### src/rtl/char_present_seq_if.sv
// Bus between the host/config side and the character presentation sequencer.
// The host pulses start or abort for one cycle. count_valid and done are one-cycle strobes with no backpressure. Config inputs are sampled only when start is accepted.
interface char_present_seq_if #(
  parameter int HOLD_W = 16,
  parameter int REST_W = 16
);
  logic              start;
  logic              abort;
  logic [HOLD_W-1:0] hold_cycles;
  logic [REST_W-1:0] rest_cycles;
  logic [1:0]        char_first;
  logic [1:0]        char_last;
  logic [3:0]        loops;
  logic              digit;
  logic [1:0]        char_select;
  logic              pwm_en;
  logic              busy;
  logic [HOLD_W-1:0] spike_count;
  logic              count_valid;
  logic              done;
  logic [1:0]        dbg_state;

  modport master (
    output start, abort, hold_cycles, rest_cycles, char_first, char_last, loops, digit,
    input  char_select, pwm_en, busy, spike_count, count_valid, done, dbg_state
  );

  modport slave (
    input  start, abort, hold_cycles, rest_cycles, char_first, char_last, loops, digit,
    output char_select, pwm_en, busy, spike_count, count_valid, done, dbg_state
  );
endinterface

### src/rtl/char_present_seq.sv
// Sweeps char_select over a latched character range, holding each one with PWM enabled,
// optionally resting between characters, and reports the digit spikes counted per presentation.
module char_present_seq #(
  parameter int HOLD_W = 16,
  parameter int REST_W = 16
) (
  input  logic                clk,
  input  logic                rst_n,
  char_present_seq_if.slave   bus
);

  typedef enum logic [1:0] {
    S_IDLE    = 2'd0,
    S_PRESENT = 2'd1,
    S_REST    = 2'd2,
    S_DONE    = 2'd3
  } state_t;

  state_t            state_q, state_d;
  logic [HOLD_W-1:0] hold_m1_q, hcnt_q, acc_q, spike_q;
  logic [REST_W-1:0] rest_q, rcnt_q;
  logic [1:0]        first_q, last_q, cur_q;
  logic [3:0]        rem_q;
  logic              inf_q, cv_q;
  logic              go, hold_end, rest_end, advance, sweep_end, last_loop;

  assign go = bus.start && !bus.abort;

  always_comb begin
    hold_end  = (state_q == S_PRESENT) && (hcnt_q == hold_m1_q);
    rest_end  = (state_q == S_REST) && (rcnt_q == rest_q - REST_W'(1));
    advance   = (hold_end && (rest_q == '0)) || rest_end;
    sweep_end = (cur_q == last_q);
    last_loop = !inf_q && (rem_q == 4'd1);
    state_d   = state_q;
    case (state_q)
      S_IDLE: if (go) state_d = S_PRESENT;
      S_PRESENT: begin
        if (hold_end) begin
          if (rest_q != '0)             state_d = S_REST;
          else if (sweep_end && last_loop) state_d = S_DONE;
          else                          state_d = S_PRESENT;
        end
      end
      S_REST: begin
        if (rest_end) begin
          if (sweep_end && last_loop) state_d = S_DONE;
          else                        state_d = S_PRESENT;
        end
      end
      S_DONE:  state_d = S_IDLE;
      default: state_d = S_IDLE;
    endcase
    if (bus.abort && (state_q != S_IDLE)) state_d = S_IDLE;
  end

  always_ff @(posedge clk or negedge rst_n) begin
    if (!rst_n) state_q <= S_IDLE;
    else        state_q <= state_d;
  end

  always_ff @(posedge clk or negedge rst_n) begin
    if (!rst_n) begin
      hold_m1_q <= '0;
      hcnt_q    <= '0;
      acc_q     <= '0;
      spike_q   <= '0;
      rest_q    <= '0;
      rcnt_q    <= '0;
      first_q   <= 2'd0;
      last_q    <= 2'd0;
      cur_q     <= 2'd0;
      rem_q     <= 4'd0;
      inf_q     <= 1'b0;
      cv_q      <= 1'b0;
    end else begin
      cv_q <= 1'b0;
      case (state_q)
        S_IDLE: begin
          if (go) begin
            hold_m1_q <= (bus.hold_cycles == '0) ? '0 : bus.hold_cycles - HOLD_W'(1);
            rest_q    <= bus.rest_cycles;
            first_q   <= bus.char_first;
            last_q    <= bus.char_last;
            rem_q     <= bus.loops;
            inf_q     <= (bus.loops == 4'd0);
            cur_q     <= bus.char_first;
            hcnt_q    <= '0;
            rcnt_q    <= '0;
            acc_q     <= '0;
          end
        end
        S_PRESENT: begin
          if (hold_end) begin
            hcnt_q <= '0;
            acc_q  <= '0;
            // An abort on the closing cycle discards this presentation's count.
            if (!bus.abort) begin
              spike_q <= acc_q + HOLD_W'(bus.digit);
              cv_q    <= 1'b1;
            end
          end else begin
            hcnt_q <= hcnt_q + HOLD_W'(1);
            acc_q  <= acc_q + HOLD_W'(bus.digit);
          end
        end
        S_REST: begin
          if (rest_end) rcnt_q <= '0;
          else          rcnt_q <= rcnt_q + REST_W'(1);
        end
        default: ;
      endcase
      if (advance && !bus.abort) begin
        if (!sweep_end) begin
          cur_q <= cur_q + 2'd1;
        end else begin
          if (!inf_q)     rem_q <= rem_q - 4'd1;
          if (!last_loop) cur_q <= first_q;
        end
      end
    end
  end

  assign bus.char_select = cur_q;
  assign bus.pwm_en      = (state_q == S_PRESENT);
  assign bus.busy        = (state_q != S_IDLE);
  assign bus.spike_count = spike_q;
  assign bus.count_valid = cv_q;
  assign bus.done        = (state_q == S_DONE);
  assign bus.dbg_state   = state_q;

endmodule

### src/flat_wrapper.sv
// flat-port wrapper written by rule: the top's interface ports become plain ports
module char_present_seq_flat 
#(
  parameter int HOLD_W = 16,
  parameter int REST_W = 16
)
  (clk, rst_n, bus_start, bus_abort, bus_hold_cycles, bus_rest_cycles, bus_char_first, bus_char_last, bus_loops, bus_digit, bus_char_select, bus_pwm_en, bus_busy, bus_spike_count, bus_count_valid, bus_done, bus_dbg_state);
  char_present_seq_if #(.HOLD_W(HOLD_W), .REST_W(REST_W)) bus_i ();
  input  logic clk;
  input  logic rst_n;
  input wire logic [$bits(bus_i.start)-1:0] bus_start;
  input wire logic [$bits(bus_i.abort)-1:0] bus_abort;
  input wire logic [$bits(bus_i.hold_cycles)-1:0] bus_hold_cycles;
  input wire logic [$bits(bus_i.rest_cycles)-1:0] bus_rest_cycles;
  input wire logic [$bits(bus_i.char_first)-1:0] bus_char_first;
  input wire logic [$bits(bus_i.char_last)-1:0] bus_char_last;
  input wire logic [$bits(bus_i.loops)-1:0] bus_loops;
  input wire logic [$bits(bus_i.digit)-1:0] bus_digit;
  output wire logic [$bits(bus_i.char_select)-1:0] bus_char_select;
  output wire logic [$bits(bus_i.pwm_en)-1:0] bus_pwm_en;
  output wire logic [$bits(bus_i.busy)-1:0] bus_busy;
  output wire logic [$bits(bus_i.spike_count)-1:0] bus_spike_count;
  output wire logic [$bits(bus_i.count_valid)-1:0] bus_count_valid;
  output wire logic [$bits(bus_i.done)-1:0] bus_done;
  output wire logic [$bits(bus_i.dbg_state)-1:0] bus_dbg_state;
  assign bus_i.start = bus_start;
  assign bus_i.abort = bus_abort;
  assign bus_i.hold_cycles = bus_hold_cycles;
  assign bus_i.rest_cycles = bus_rest_cycles;
  assign bus_i.char_first = bus_char_first;
  assign bus_i.char_last = bus_char_last;
  assign bus_i.loops = bus_loops;
  assign bus_i.digit = bus_digit;
  assign bus_char_select = bus_i.char_select;
  assign bus_pwm_en = bus_i.pwm_en;
  assign bus_busy = bus_i.busy;
  assign bus_spike_count = bus_i.spike_count;
  assign bus_count_valid = bus_i.count_valid;
  assign bus_done = bus_i.done;
  assign bus_dbg_state = bus_i.dbg_state;
  char_present_seq #(.HOLD_W(HOLD_W), .REST_W(REST_W)) u_core (.clk(clk), .rst_n(rst_n), .bus(bus_i));
endmodule
### config.mk
export PLATFORM = asap7
export DESIGN_NAME = char_present_seq_flat
export DESIGN_NICKNAME = d
export VERILOG_FILES = /design/src/rtl/char_present_seq_if.sv /design/src/rtl/char_present_seq.sv /design/src/flat_wrapper.sv
export SDC_FILE = /design/constraint.sdc
export NUM_CORES = 1
export LEC_CHECK = 0
export ABC_AREA = 0
export BUFFER_PORTS_ARGS = -buffer_cell BUFx2_ASAP7_75t_R
export CAP_MARGIN = 30
export CORE_AREA = 0.5 0.5 14.7 14.9
export CORNER = TC
export CTS_CLUSTER_DIAMETER = 30
export DETAILED_ROUTE_END_ITERATION = 10
export DIE_AREA = 0 0 15.2 15.4
export HOLD_SLACK_MARGIN = 3.0
export PLACE_DENSITY = 0.73
export SLEW_MARGIN = 25
export SYNTH_ARGS = -nofsm -noshare
export SYNTH_HDL_FRONTEND = slang
export SYNTH_SLANG_ARGS = --single-unit
### constraint.sdc
# times in ps, capacitances in fF
create_clock -name clk -period 426 [get_ports clk]
set_input_delay 42.6 -clock clk [delete_from_list [all_inputs] [get_ports clk]]
set_output_delay 42.6 -clock clk [all_outputs]
set_load 0.5 [all_outputs]
Word-level counts from Yosys, hierarchy flattened
Index checks and enable logic that the tools add are counted.
{"block": "totals", "elab_cells": 84, "in_bits": 45, "output_inout_bits": 24, "reg_bits": 110}
{"block": "classes", "n_bitwise": 1, "muxes": 28, "reduce_logical": 24, "eq_ne": 11, "addsub": 7}
{"operator": "case mux 16 bit (2 select lines)", "n": 3}
{"operator": "two-way mux 16 bit", "n": 5}
{"operator": "adder 16 x 1 -> 16 bit (second input constant)", "n": 2}
{"operator": "equality test 16 bit", "n": 2}
{"operator": "zero test 16 bit", "n": 2}
{"operator": "subtractor 16 x 1 -> 16 bit (second input constant)", "n": 2}
{"operator": "two-way mux 2 bit", "n": 11}
{"operator": "two-way mux 4 bit", "n": 5}
{"operator": "adder 16 x 1 -> 16 bit", "n": 1}
{"operator": "nonzero test 16 bit", "n": 1}
{"operator": "logical AND 1 bit", "n": 8}
{"operator": "case mux 2 bit (4 select lines)", "n": 1}
{"operator": "!= test 3 x 1 -> 1 bit (second input constant)", "n": 2}
{"operator": "AND reduction 2 bit", "n": 3}
{"operator": "AND reduction 3 bit", "n": 2}
{"operator": "nonzero test 2 bit", "n": 3}
{"operator": "equality test 2 bit (second input constant)", "n": 2}
{"operator": "equality test 4 x 1 -> 1 bit (second input constant)", "n": 1}
{"operator": "zero test 4 bit", "n": 1}
{"operator": "subtractor 4 x 1 -> 4 bit (second input constant)", "n": 1}
{"operator": "two-way mux 1 bit", "n": 3}
{"operator": "!= test 3 x 2 -> 1 bit (second input constant)", "n": 1}
{"operator": "adder 2 x 1 -> 2 bit (second input constant)", "n": 1}
{"operator": "equality test 2 x 1 -> 1 bit (second input constant)", "n": 1}
{"operator": "6 further kinds", "n": 7}

Depth between registers and ports, before layout
Gate-level depths: netlist (run 1).
{"block": "depth", "depth_word": 8, "ltp_mapped": 11, "mapped_depth_nobuf": 8}

Least setup slack after synthesis (run 1)
OpenSTA, ideal clock, no wires.
{"block": "synth_path", "path_type": "reg-to-reg", "start": "reg u_core.rest_q[1]", "end": "reg u_core.rcnt_q[9]", "path_stages_with_launch": 12, "path_slack_ps": -1.7, "t_arrival_ps": 419.1, "setup_ps": 8.6, "path_buffers": 3, "required_time_ps": 417.4, "period_less_slack_ps": 427.7, "path_cell_list": "DFFASRHQNx1 -> AND5x1 -> BUFx3 -> AND4x1 -> XNOR2x2 -> OR5x1 -> OR5x1 -> AND2x2 -> BUFx6f -> BUFx6f -> AO21x1 -> OA21x2"}
{"block": "synth_via", "elab_chain_len": 5}
{"element": "start: declaration", "line_no": "char_present_seq.sv:21", "text": "logic [REST_W-1:0] rest_q, rcnt_q;"}
{"element": "start signal: assignment", "line_no": "char_present_seq.sv:82", "text": "rest_q <= bus.rest_cycles;"}
{"element": "subtractor 16 x 1 -> 16 bit", "line_no": "char_present_seq.sv:31", "text": "rest_end = (state_q == S_REST) && (rcnt_q == rest_q - REST_W'(1));"}
{"element": "equality test 16 bit", "line_no": "char_present_seq.sv:31"}
{"element": "logical AND 1 bit", "line_no": "char_present_seq.sv:31"}
{"element": "two-way mux 16 bit", "line_no": "char_present_seq.sv:108", "text": "if (rest_end) rcnt_q <= '0;"}
{"element": "case mux 16 bit (2 select lines)", "line_no": "char_present_seq.sv:78", "text": "case (state_q)"}
{"element": "end signal: assignment", "line_no": "char_present_seq.sv:109", "text": "else rcnt_q <= rcnt_q + REST_W'(1);"}
{"element": "end: declaration", "line_no": "char_present_seq.sv:21"}
Every way passes these cells.
A chain may end at the register's enable or synchronous reset.

Worst setup path after layout (run 1)
{"block": "layout_path", "start": "reg u_core.rest_q[3]", "end": "reg u_core.rcnt_q[5]"}
Same word-level chain as after synthesis.

==> metrics.md, run 1 <==
| Metric | Value |
|---|---|
| Total number of vias | 7186 |
| Total CTS buffers | 9 |
| P per Cell Area | 7150 nW/um2 |
| Initial Utilization | 48.9% |
| Antenna-violating nets left | 0 |
| CP cell instances | AND5x1 -> AND5x1 -> XNOR2x2 -> OR4x1 -> OR5x1 -> AND2x2 -> BUFx6f -> AO21x1 -> AO22x1 |
| Seq pwr share | 38.7% |
| Status | finished clean |
| Delay-heaviest family, CP | simple AND/OR/NAND/NOR gates |
| RSZ-0062 raised after global routing | false |
| Critical Path Source Type | flop |
| Clk slew on worst S/H paths | 33 ps |
| Fmax | 2460 MHz |
| Worst-Skew Late Latency | 70 ps |
| Critical Path Most Common Cell | AND5x1 |
| Grt ovf | 0 |
| Fin crit share | 95.6% |
| Total power | 0.000853 W |
| CTS H-tree lvls | 3 |
| Slew @ Worst Pin | 141 ps |
| Routed WL | 1.77 mm |
| Hold Path Depth | 3 |
| Iteration-0 DRC Markers | 260 |
| Via density | 6.77 |
| Clock root cell | BUFx4 |
| Clock Path Buffers | 2 |
| Yosys top cell by area | DFFASRHQNx1 |
| Slew HR | 56.0% |
| Largest cells by area after synthesis | DFFASRHQNx1 (42%), AO21x1 (7.3%), XNOR2x2 (5.5%), XOR2x2 (5.0%), NOR2x1 (3.9%) |
| Final Critical Period | 407 ps |
| Post-synth top flop | DFFASRHQNx1 |
| Drt pass-1 iters | 4 |
| Largest net degree at the start of global routing | 68 |
| IO Pins | 69 |
| Post-synthesis sequential area ratio | 42.1% |
| Post-synth top area share | 42.1% |
| Yosys Warn Count | 1 |
| Count leader, synth | DFFASRHQNx1 |
| Critical path buffer and inverter count | 1 |
| CTS tree | built |
| Post-synthesis adder-cell area fraction | 0.133% |
| Crit path kind | reg2reg |
| VDD IR max | 2.20 mV |
| Drt drc | 0 |
| Final Hold Violating Endpoints | 0 |
| GP Congestion | 0.575 |
| Yosys reg bits | 110 |
| Comb pwr share | 42.1% |
| Layout Utilization | 59.0% |
| # clock sinks | 110 |
| Arr. time, crit path | 471 ps |
| Layout Skew | 5.86 ps |
| N_diodes | 0 |
| Slowest Stage Delay on Critical Path | 64 ps |
| CP required | 490 ps |
| Nets | 996 |
| Worst hold path type | in2reg |
| P_sw | 0.000324 W |
| Compound-gate portion of the synthesized area | 19.6% |
| Post-CTS Setup Repair Bufs | 0 |
| Die Wd | 15.2 um |
| First-pass GRT wire length | 2.90 mm |
| Most frequent cells after synthesis | DFFASRHQNx1 (110), AO21x1 (83), INVx1 (78) |
| Port bufs | 68 |
| Post-synthesis xor/xnor area fraction | 10.5% |
| Die Height | 15.4 um |
| GRT Util Overall | 9.29% |
| Int Power | 0.000529 W |
| Reg2Reg Depth | 9 |
| Layout area overhead | 20.6% |
| Post-cts sizing count | 0 |
| Vias in the first global route | 6298 |
| Unique masters post-synth | 33 |
| Combinational family with the most area after synthesis | simple AND/OR/NAND/NOR gates |
| DIE AREA | 234 um2 |
| Core ar. | 202 um2 |
| Mean area per synthesized cell | 0.142 um2 |
| Cells after synthesis | 696 |
| Simple-gate area share of the yosys netlist | 21.8% |
| Synthesized cell area | 99.0 um2 |
| Clk pwr share | 19.3% |
| Hold slack final | 5.40 ps |
| Worst path depth | 9 |
| Sw Share | 37.9% |
| Pleak | 84.5 nW |
| WL/cell | 1.67 um |
| Post-synth ARST share | 100% |
| Crit end category | flop |
| Max-Cap Viols | 0 |
| Slew Limit Fails | 0 |
| Share of cells above drive strength 1 | 34.2% |
| Critical path's slowest cell | DFFASRHQNx1 |
| Cell row count | 53 |
| Final Setup Violations | 0 |
| CP Max Fanout | 11 |
| Setup TNS | 0 ps |
| HPWL after detailed placement | 1.30 mm |
-- sequential cells by signal, indices dropped and copies added (netlist names) --
name                    cells
u_core.last_q               2
u_core.rcnt_q              16
u_core.acc_q               16
u_core.hold_m1_q           16
u_core.first_q              2
u_core.rest_q              16
u_core.bus.count_valid      1
u_core.bus.spike_count     16
u_core.inf_q                1
u_core.hcnt_q              16
u_core.rem_q                4
u_core.bus.dbg_state        2
u_core.bus.char_select      2
-- worst register-to-register path, stage delays in order (launching register included) --
cell and delay, ps:
DFFASRHQNx1 64, AND5x1 56, AND5x1 48, XNOR2x2 38, OR4x1 33, OR5x1 57, AND2x2 35, BUFx6f 25
AO21x1 22, AO22x1 25
-- final cells by class --
cell class	instances	area (um2)
fillers	1042	83.1
multi-input cells	479	51.5
flip-flops and latches	110	41.7
repair buffers	163	12.8
tie cells	110	4.81
inverters	78	3.41
well taps	106	3.09
clock inverters	7	1.15
clock buffers	9	0.919
-- worst paths after layout --
| check | slack, ps | endpoint | startpoint |
|---|---|---|---|
| hold / removal | 5 | u_core.hold_m1_q[15]$_DFFE_PN0P_ | bus_hold_cycles[15] |
| max in group asynchronous | 298 | u_core.rcnt_q[5]$_DFFE_PN0P_ | rst_n |
| setup reg to reg | 19 | u_core.rcnt_q[5]$_DFFE_PN0P_ | u_core.rest_q[3]$_DFFE_PN0P_ |
| hold reg to reg | 56 | u_core.hold_m1_q[12]$_DFFE_PN0P_ | u_core.hold_m1_q[12]$_DFFE_PN0P_ |
| setup / recovery | 19 | u_core.rcnt_q[5]$_DFFE_PN0P_ | u_core.rest_q[3]$_DFFE_PN0P_ |
| min in group asynchronous | 13 | u_core.hold_m1_q[6]$_DFFE_PN0P_ | rst_n |
-- metrics by stage --
step	setup slack, ps	cell area [um2]	cells
after CTS	17.6	118	1045
after global routing	8.39	119	1062
after detailed placement	24.7	113	988
after floorplan	2.51	104	805
after global placement	27.4	113	988
final	18.8	119	1062
-- metal layers --
| metal | share of wire [%] | GRT usage (%) | routed length, um |
|---|---|---|---|
| M2 | 43 | 25.2 | 761 |
| M3 | 47 | 17.1 | 831 |
| M4 | 8.6 | 2.00 | 153 |
| M5 | 1.4 | 1.72 | 25 |
| M6 | 0 | 0 | 0 |
| M7 | 0 | 0 | 0 |
-- timing repair --
item                                    CTS  global route
endpoints found under the hold margin    78            17
endpoints found under the setup margin    0             0
hold buffers                             41            17
-- cell families (layout without fill, tap and decap cells) --
family,count (synthesis),after routing
AND/OR/NAND/NOR,229,229
AO/OA/AOI/OAI,184,184
flip-flops,110,110
buffers and inverters,106,257
XOR/XNOR,65,65
adder cells (fa/ha/maj),1,1
other,1,110
-- power by group through the flow --
stage                     sequential, W  clock, W  combinational [W]
after floorplan                0.000344         0           0.000271
after global placement         0.000338         0           0.000347
after detailed placement       0.000338         0           0.000350
after CTS                      0.000330  0.000166           0.000356
after global routing           0.000334  0.000175           0.000376
final                          0.000330  0.000164           0.000359
-- cells in the final DEF, fill, tap and decap left out, types with 32 or more instances in the layout --
cell           n
BUFx3         32
TIEHIx1      110
DFFASRHQNx1  110
NOR2x1        44
BUFx2        125
AND2x2        34
INVx1         78
AO21x1        83
OAI21x1       33
XNOR2x2       34
(Power assumes the default switching activity.)
==> run 2: changes to the inputs <==
Settings changed: CELL_PAD_IN_SITES_DETAIL_PLACEMENT set to 0, CELL_PAD_IN_SITES_GLOBAL_PLACEMENT set to 1, CORE_AREA 0.5 0.5 14.7 14.9 to 0.5 0.5 15.6 15.8, DIE_AREA 0 0 15.2 15.4 to 0 0 16.1 16.3, PLACE_DENSITY 0.73 to unset, PLACE_DENSITY_LB_ADDON set to 0.1.
==> metrics.md, run 2 (synthesized netlist as in run 1, its figures left out) <==
| Metric | Value |
|---|---|
| Status | finished clean |
| Die Height | 16.3 um (+5.8%) |
| Setup TNS | 0 ps (unchanged) |
| Antenna-violating nets left | 0 (unchanged) |
| Nets | 992 (-0.40%) |
| Most common cell after layout, fill and taps aside | BUFx2 |
| Slew @ Worst Pin | 200 ps (+59.6 ps) |
| WL/cell | 1.80 um (+8.1%) |
| Total number of vias | 7208 (+0.31%) |
| VDD IR max | 1.98 mV (-10%) |
| GRT Util Overall | 8.93% (-0.36 points) |
| Slowest Stage Delay on Critical Path | 86 ps (+22 ps) |
| Delay-heaviest family, CP | simple AND/OR/NAND/NOR gates |
| Pleak | 84.3 nW (-0.21%) |
| # clock sinks | 110 (unchanged) |
| First-pass GRT wire length | 3.10 mm (+6.8%) |
| Iteration-0 DRC Markers | 152 (-42%) |
| Crit end category | flop |
| Routed WL | 1.92 mm (+8.3%) |
| Worst-Skew Late Latency | 70 ps (about the same) |
| Critical Path Source Type | flop |
| Grt ovf | 0 (unchanged) |
| Slew HR | 37.4% (-19 points) |
| CP Max Fanout | 5 (-6) |
| Final Setup Violations | 0 (unchanged) |
| Drt pass-1 iters | 3 (-1) |
| CTS H-tree lvls | 3 (unchanged) |
| IO Pins | 69 (unchanged) |
| Via density | 6.77 (+0.12%) |
| DIE AREA | 262 um2 (+12%) |
| Vias in the first global route | 6578 (+4.4%) |
| Finished Layout Cells | 1064 (+0.19%) |
| Die Wd | 16.1 um (+5.9%) |
| Cell row count | 56 (+5.7%) |
| Core ar. | 227 um2 (+12%) |
| RSZ-0062 raised after global routing | false |
| Most frequent cells in the layout | BUFx2 (122), DFFASRHQNx1 (110), TIEHIx1 (110), AO21x1 (83), INVx1 (78) |
| GP Congestion | 0.542 (-5.8%) |
| Drt drc | 0 (unchanged) |
| Final Hold Violating Endpoints | 0 (unchanged) |
| Worst hold path type | in2reg |
| Initial Utilization | 43.6% (-5.3 points) |
| Layout area overhead | 20.2% |
| CTS tree | built |
| Largest net degree at the start of global routing | 62 (-8.8%) |
| Layout Skew | 6.53 ps (+0.661 ps) |
| Clock Path Buffers | 2 (unchanged) |
| Post-CTS Setup Repair Bufs | 0 (unchanged) |
| Slew Limit Fails | 0 (unchanged) |
| Arr. time, crit path | 465 ps (-6 ps) |
| Share of cells above drive strength 1 | 33.9% (-0.28 points) |
| Max-Cap Viols | 0 (unchanged) |
| Placed cell count | 993 (+0.51%) |
| Port bufs | 68 (unchanged) |
| Critical path buffer and inverter count | 1 (unchanged) |
| Critical Path Most Common Cell | OR4x1 |
| Fillers | 1209 (+16%) |
| HPWL after detailed placement | 1.42 mm (+9.3%) |
| Final Critical Period | 414 ps (+7.24 ps) |
| Critical path's slowest cell | DFFASRHQNx1 |
| Fin crit share | 97.3% (+1.7 points) |
| Reg-to-reg slack, setup | 12 ps (-7 ps) |
| CP required | 477 ps (-13 ps) |
| Fmax | 2410 MHz (-1.7%) |
| N_diodes | 0 (unchanged) |
| Clock root cell | BUFx4 |
| P per Cell Area | 7290 nW/um2 (+1.9%) |
| Crit path kind | reg2reg |
| Clk slew on worst S/H paths | 33 ps (about the same) |
| CP cell instances | OR4x1 -> OR3x1 -> OR4x1 -> OR4x1 -> OR3x1 -> INVx1 -> AND4x1 -> AO21x1 |
| Total CTS buffers | 9 (unchanged) |
-- run 2: cell types whose count changed in the layout (fill, tap and decap cells not counted) --
cell          delta
BUFx10           +3
AND2x2           -1
BUFx6f           -4
BUFx3            +2
BUFx2            -3
INVx8            +1
CKINVDCx5p33     -1
INVx4            -1
CKINVDCx8        -1
AND2x4           +1
-- run 2: per-layer routing --
metal,GRT usage [%],vias to the layer above,wire (um)
M2,23.3,4051,853
M5,2.06,0,35
M3,17.0,334,915
M4,1.51,31,113
M6,0,0,0
M7,0,-,0
M1,-,2792,-
-- run 2: cell type report --
cell class / count / area [um2] / area share, %
Timing Repair Buffer: 159 / 12.4 / 10.4
Tap cell: 112 / 3.27 / 2.74
Tie cell: 110 / 4.81 / 4.04
Clock inverter: 5 / 0.569 / 0.478
Multi-Input combinational cell: 479 / 51.6 / 43.3
Sequential cell: 110 / 41.7 / 35.0
Inverter: 78 / 3.41 / 2.87
Clock buffer: 11 / 1.33 / 1.11
-- run 2: where the power goes --
group | switching, W | leakage, nW | internal (W)
Sequential | 0.0000428 | 17.8 | 0.000287
Combinational | 0.000169 | 64.1 | 0.000190
Clock | 0.000112 | 2.43 | 0.0000666
Total | 0.000324 | 84.3 | 0.000544
-- run 2: path summary, 6_finish.rpt --
| path | cells after the start | start | to |
|---|---|---|---|
| worst min register to register | 1 | u_core.hold_m1_q[12]$_DFFE_PN0P_ | u_core.hold_m1_q[12]$_DFFE_PN0P_ |
| worst min-delay path | 4 | bus_hold_cycles[6] | u_core.hold_m1_q[6]$_DFFE_PN0P_ |
| worst max register to register | 8 | u_core.rcnt_q[3]$_DFFE_PN0P_ | u_core.rcnt_q[15]$_DFFE_PN0P_ |
| max in group asynchronous | 3 | rst_n | u_core.rem_q[3]$_DFF_PN0_ |
| min in group asynchronous | 2 | rst_n | u_core.hold_m1_q[3]$_DFFE_PN0P_ |
| worst max-delay path | 8 | u_core.rcnt_q[3]$_DFFE_PN0P_ | u_core.rcnt_q[15]$_DFFE_PN0P_ |
-- run 2: metrics by stage --
stage / hold WS, ps / instance area, um2 / util [%] / power, W / setup slack [ps]
floorplan: 21.4 / 104 / - / 0.000614 / 2.51
global placement: 57.3 / 113 / 49.8 / 0.000682 / 10.6
detailed placement: 57.7 / 113 / 49.8 / 0.000688 / 1.71
CTS: 3.40 / 118 / 52.0 / 0.000869 / 14.1
global route: 3.40 / 119 / 52.4 / 0.000900 / 3.54
finish: 5.66 / 119 / 52.4 / 0.000867 / 11.6
-- run 2: tightest hold or removal path: stages --
cell and delay [ps]:
BUFx2 17, OAI21x1 7, AND2x2 19, OAI22x1 8
-- run 2: timing repair --
item / in CTS / in global routing
gates resized for setup: 1 / 0
hold buffers: 41 / 14
endpoints found under the hold margin: 47 / 14
endpoints found under the setup margin: 1 / 0
==> run 3: changes to the inputs <==
Settings changed: CORE_AREA 0.5 0.5 15.6 15.8 to 0.5 0.5 14.9 15.1, DIE_AREA 0 0 16.1 16.3 to 0 0 15.4 15.6.
Clock period 426 ps to 450 ps, I/O delays scaled along.
==> metrics.md, run 3 (synthesized netlist as in run 1, its figures left out) <==
| Metric | Value |
|---|---|
| Status | finished clean |
| Grt ovf | 0 (unchanged) |
| Cell row count | 53 (-5.4%) |
| Worst hold path type | in2async |
| Comb pwr share | 40.1% (-1.3 points) |
| RSZ-0062 raised after global routing | false |
| Int Power | 0.000491 W (-9.7%) |
| WL/cell | 1.81 um (+0.55%) |
| P_sw | 0.000298 W (-7.8%) |
| Post-DP Area | 112 um2 (-1.3%) |
| Total CTS buffers | 9 (unchanged) |
| Antenna-violating nets left | 0 (unchanged) |
| Seq pwr share | 40.6% (+2.6 points) |
| Final instance area | 115 um2 (-3.0%) |
| CTS H-tree lvls | 3 (unchanged) |
| Share of cells above drive strength 1 | 31.1% (-2.8 points) |
| CTS tree | built |
| P per Cell Area | 6840 nW/um2 (-6.2%) |
| Final Hold Violating Endpoints | 0 (unchanged) |
| Slew HR | 40.5% (+3.1 points) |
| Reg-to-reg slack, setup | 19 ps (+8 ps) |
| Sw Share | 37.8% (+0.48 points) |
| Total number of vias | 7040 (-2.3%) |
| # clock sinks | 110 (unchanged) |
| Final Critical Period | 431 ps (+16.2 ps) |
| GRT Util Overall | 9.57% (+0.65 points) |
| DIE AREA | 240 um2 (-8.5%) |
| HPWL after detailed placement | 1.38 mm (-2.5%) |
| Die Height | 15.6 um (-4.3%) |
| Layout Skew | 5.28 ps (-1.24 ps) |
| Worst-Skew Late Latency | 68 ps (about the same) |
| Arr. time, crit path | 494 ps (+28 ps) |
| Drt pass-1 iters | 3 (unchanged) |
| Largest net degree at the start of global routing | 61 (-1.6%) |
| VDD IR max | 2.34 mV (+18%) |
| Core ar. | 205 um2 (-9.8%) |
| Layout area overhead | 16.6% |
| Clk slew on worst S/H paths | 33 ps (about the same) |
| Final Setup Violations | 0 (unchanged) |
| Clock Path Buffers | 2 (unchanged) |
| Fin crit share | 95.7% (-1.6 points) |
| Clk pwr share | 19.3% (-1.3 points) |
| Most frequent cells in the layout | DFFASRHQNx1 (110), TIEHIx1 (110), BUFx2 (97), AO21x1 (83), INVx1 (78) |
| Port bufs | 68 (unchanged) |
| Initial Utilization | 48.3% (+4.7 points) |
| First-pass GRT wire length | 3.07 mm (-0.81%) |
| Setup TNS | 0 ps (unchanged) |
| Reg2Reg Depth | 8 (unchanged) |
| Crit path kind | reg2reg |
| Clock root cell | BUFx4 |
| Slew @ Worst Pin | 190 ps (-9.93 ps) |
| GP Congestion | 0.567 (+4.7%) |
| Pleak | 79.9 nW (-5.2%) |
| CP Max Fanout | 6 (+1) |
| Routed WL | 1.85 mm (-3.7%) |
| Drt drc | 0 (unchanged) |
| CP required | 513 ps (+36 ps) |
| Max-Cap Viols | 0 (unchanged) |
| Fmax | 2320 MHz (-3.8%) |
| Crit end category | flop |
| Nets | 953 (-3.9%) |
| Via density | 6.91 (+2.0%) |
| N_diodes | 0 (unchanged) |
| Critical Path Source Type | flop |
| Die Wd | 15.4 um (-4.3%) |
| Iteration-0 DRC Markers | 128 (-16%) |
| Slew Limit Fails | 0 (unchanged) |
| IO Pins | 69 (unchanged) |
| Post-CTS Setup Repair Bufs | 0 (unchanged) |
| Vias in the first global route | 6479 (-1.5%) |
==> run 3: power by group through the flow <==
stage	Clock, W	Combinational [W]	Sequential [W]
floorplan	0	0.000256	0.000325
global placement	0	0.000307	0.000327
detailed placement	0	0.000311	0.000328
CTS	0.000156	0.000316	0.000320
global route	0.000163	0.000333	0.000324
finish	0.000153	0.000316	0.000320
==> run 3: path summary, 6_finish.rpt <==
path                                                  startpoint                          endpoint
worst min-delay path                                       rst_n   u_core.hold_m1_q[2]$_DFFE_PN0P_
worst max-delay path                u_core.rest_q[0]$_DFFE_PN0P_         u_core.rem_q[0]$_DFF_PN0_
max in group asynchronous                                  rst_n      u_core.rcnt_q[7]$_DFFE_PN0P_
worst max register to register      u_core.rest_q[0]$_DFFE_PN0P_         u_core.rem_q[0]$_DFF_PN0_
worst min register to register  u_core.hold_m1_q[12]$_DFFE_PN0P_  u_core.hold_m1_q[12]$_DFFE_PN0P_
min in group clk                              bus_hold_cycles[4]   u_core.hold_m1_q[4]$_DFFE_PN0P_
==> run 3: routing by layer <==
metal / vias up / GRT usage (%) / routed length, um
M2: 3958 / 25.3 / 805
M5: 0 / 2.29 / 39
M6: 0 / 0 / 0
M7: - / 0 / 0
M4: 30 / 1.60 / 131
M1: 2714 / - / -
M3: 338 / 18.0 / 870
==> run 3: cell type report <==
cell class / instances / area [um2]
Clock buffer: 10 / 1.09
Clock inverter: 6 / 0.554
Fill cell: 1128 / 89.4
Inverter: 78 / 3.41
Multi-Input combinational cell: 479 / 51.6
Sequential cell: 110 / 41.7
Tap cell: 106 / 3.09
Tie cell: 110 / 4.81
Timing Repair Buffer: 120 / 9.20
==> run 3: repair_timing <==
item | in CTS | in global routing
hold buffers | 28 | 2
hold endpoints to repair | 38 | 2
endpoints found under the setup margin | 0 | 2
resized for setup | 0 | 1
==> run 3: worst max-delay path, stage by stage, from the launching register on <==
cell,delay [ps]
DFFASRHQNx1,77
AND5x1,58
AND5x1,48
XNOR2x2,39
OR4x1,33
OR5x1,59
AO21x1,40
OR3x1,34
OA211x2,35
==> run 3: per-stage QoR <==
step	utilization [%]	hold WS, ps	worst slack, ps	total power [W]	instances
after floorplan	-	23.8	22.3	0.000581	805
after global placement	54.5	57.3	19.2	0.000634	973
after detailed placement	54.5	58.1	11.3	0.000639	973
after CTS	56.3	3.33	5.58	0.000792	1017
after global routing	56.4	3.15	7.52	0.000820	1019
final	56.4	1.79	19.4	0.000789	1019
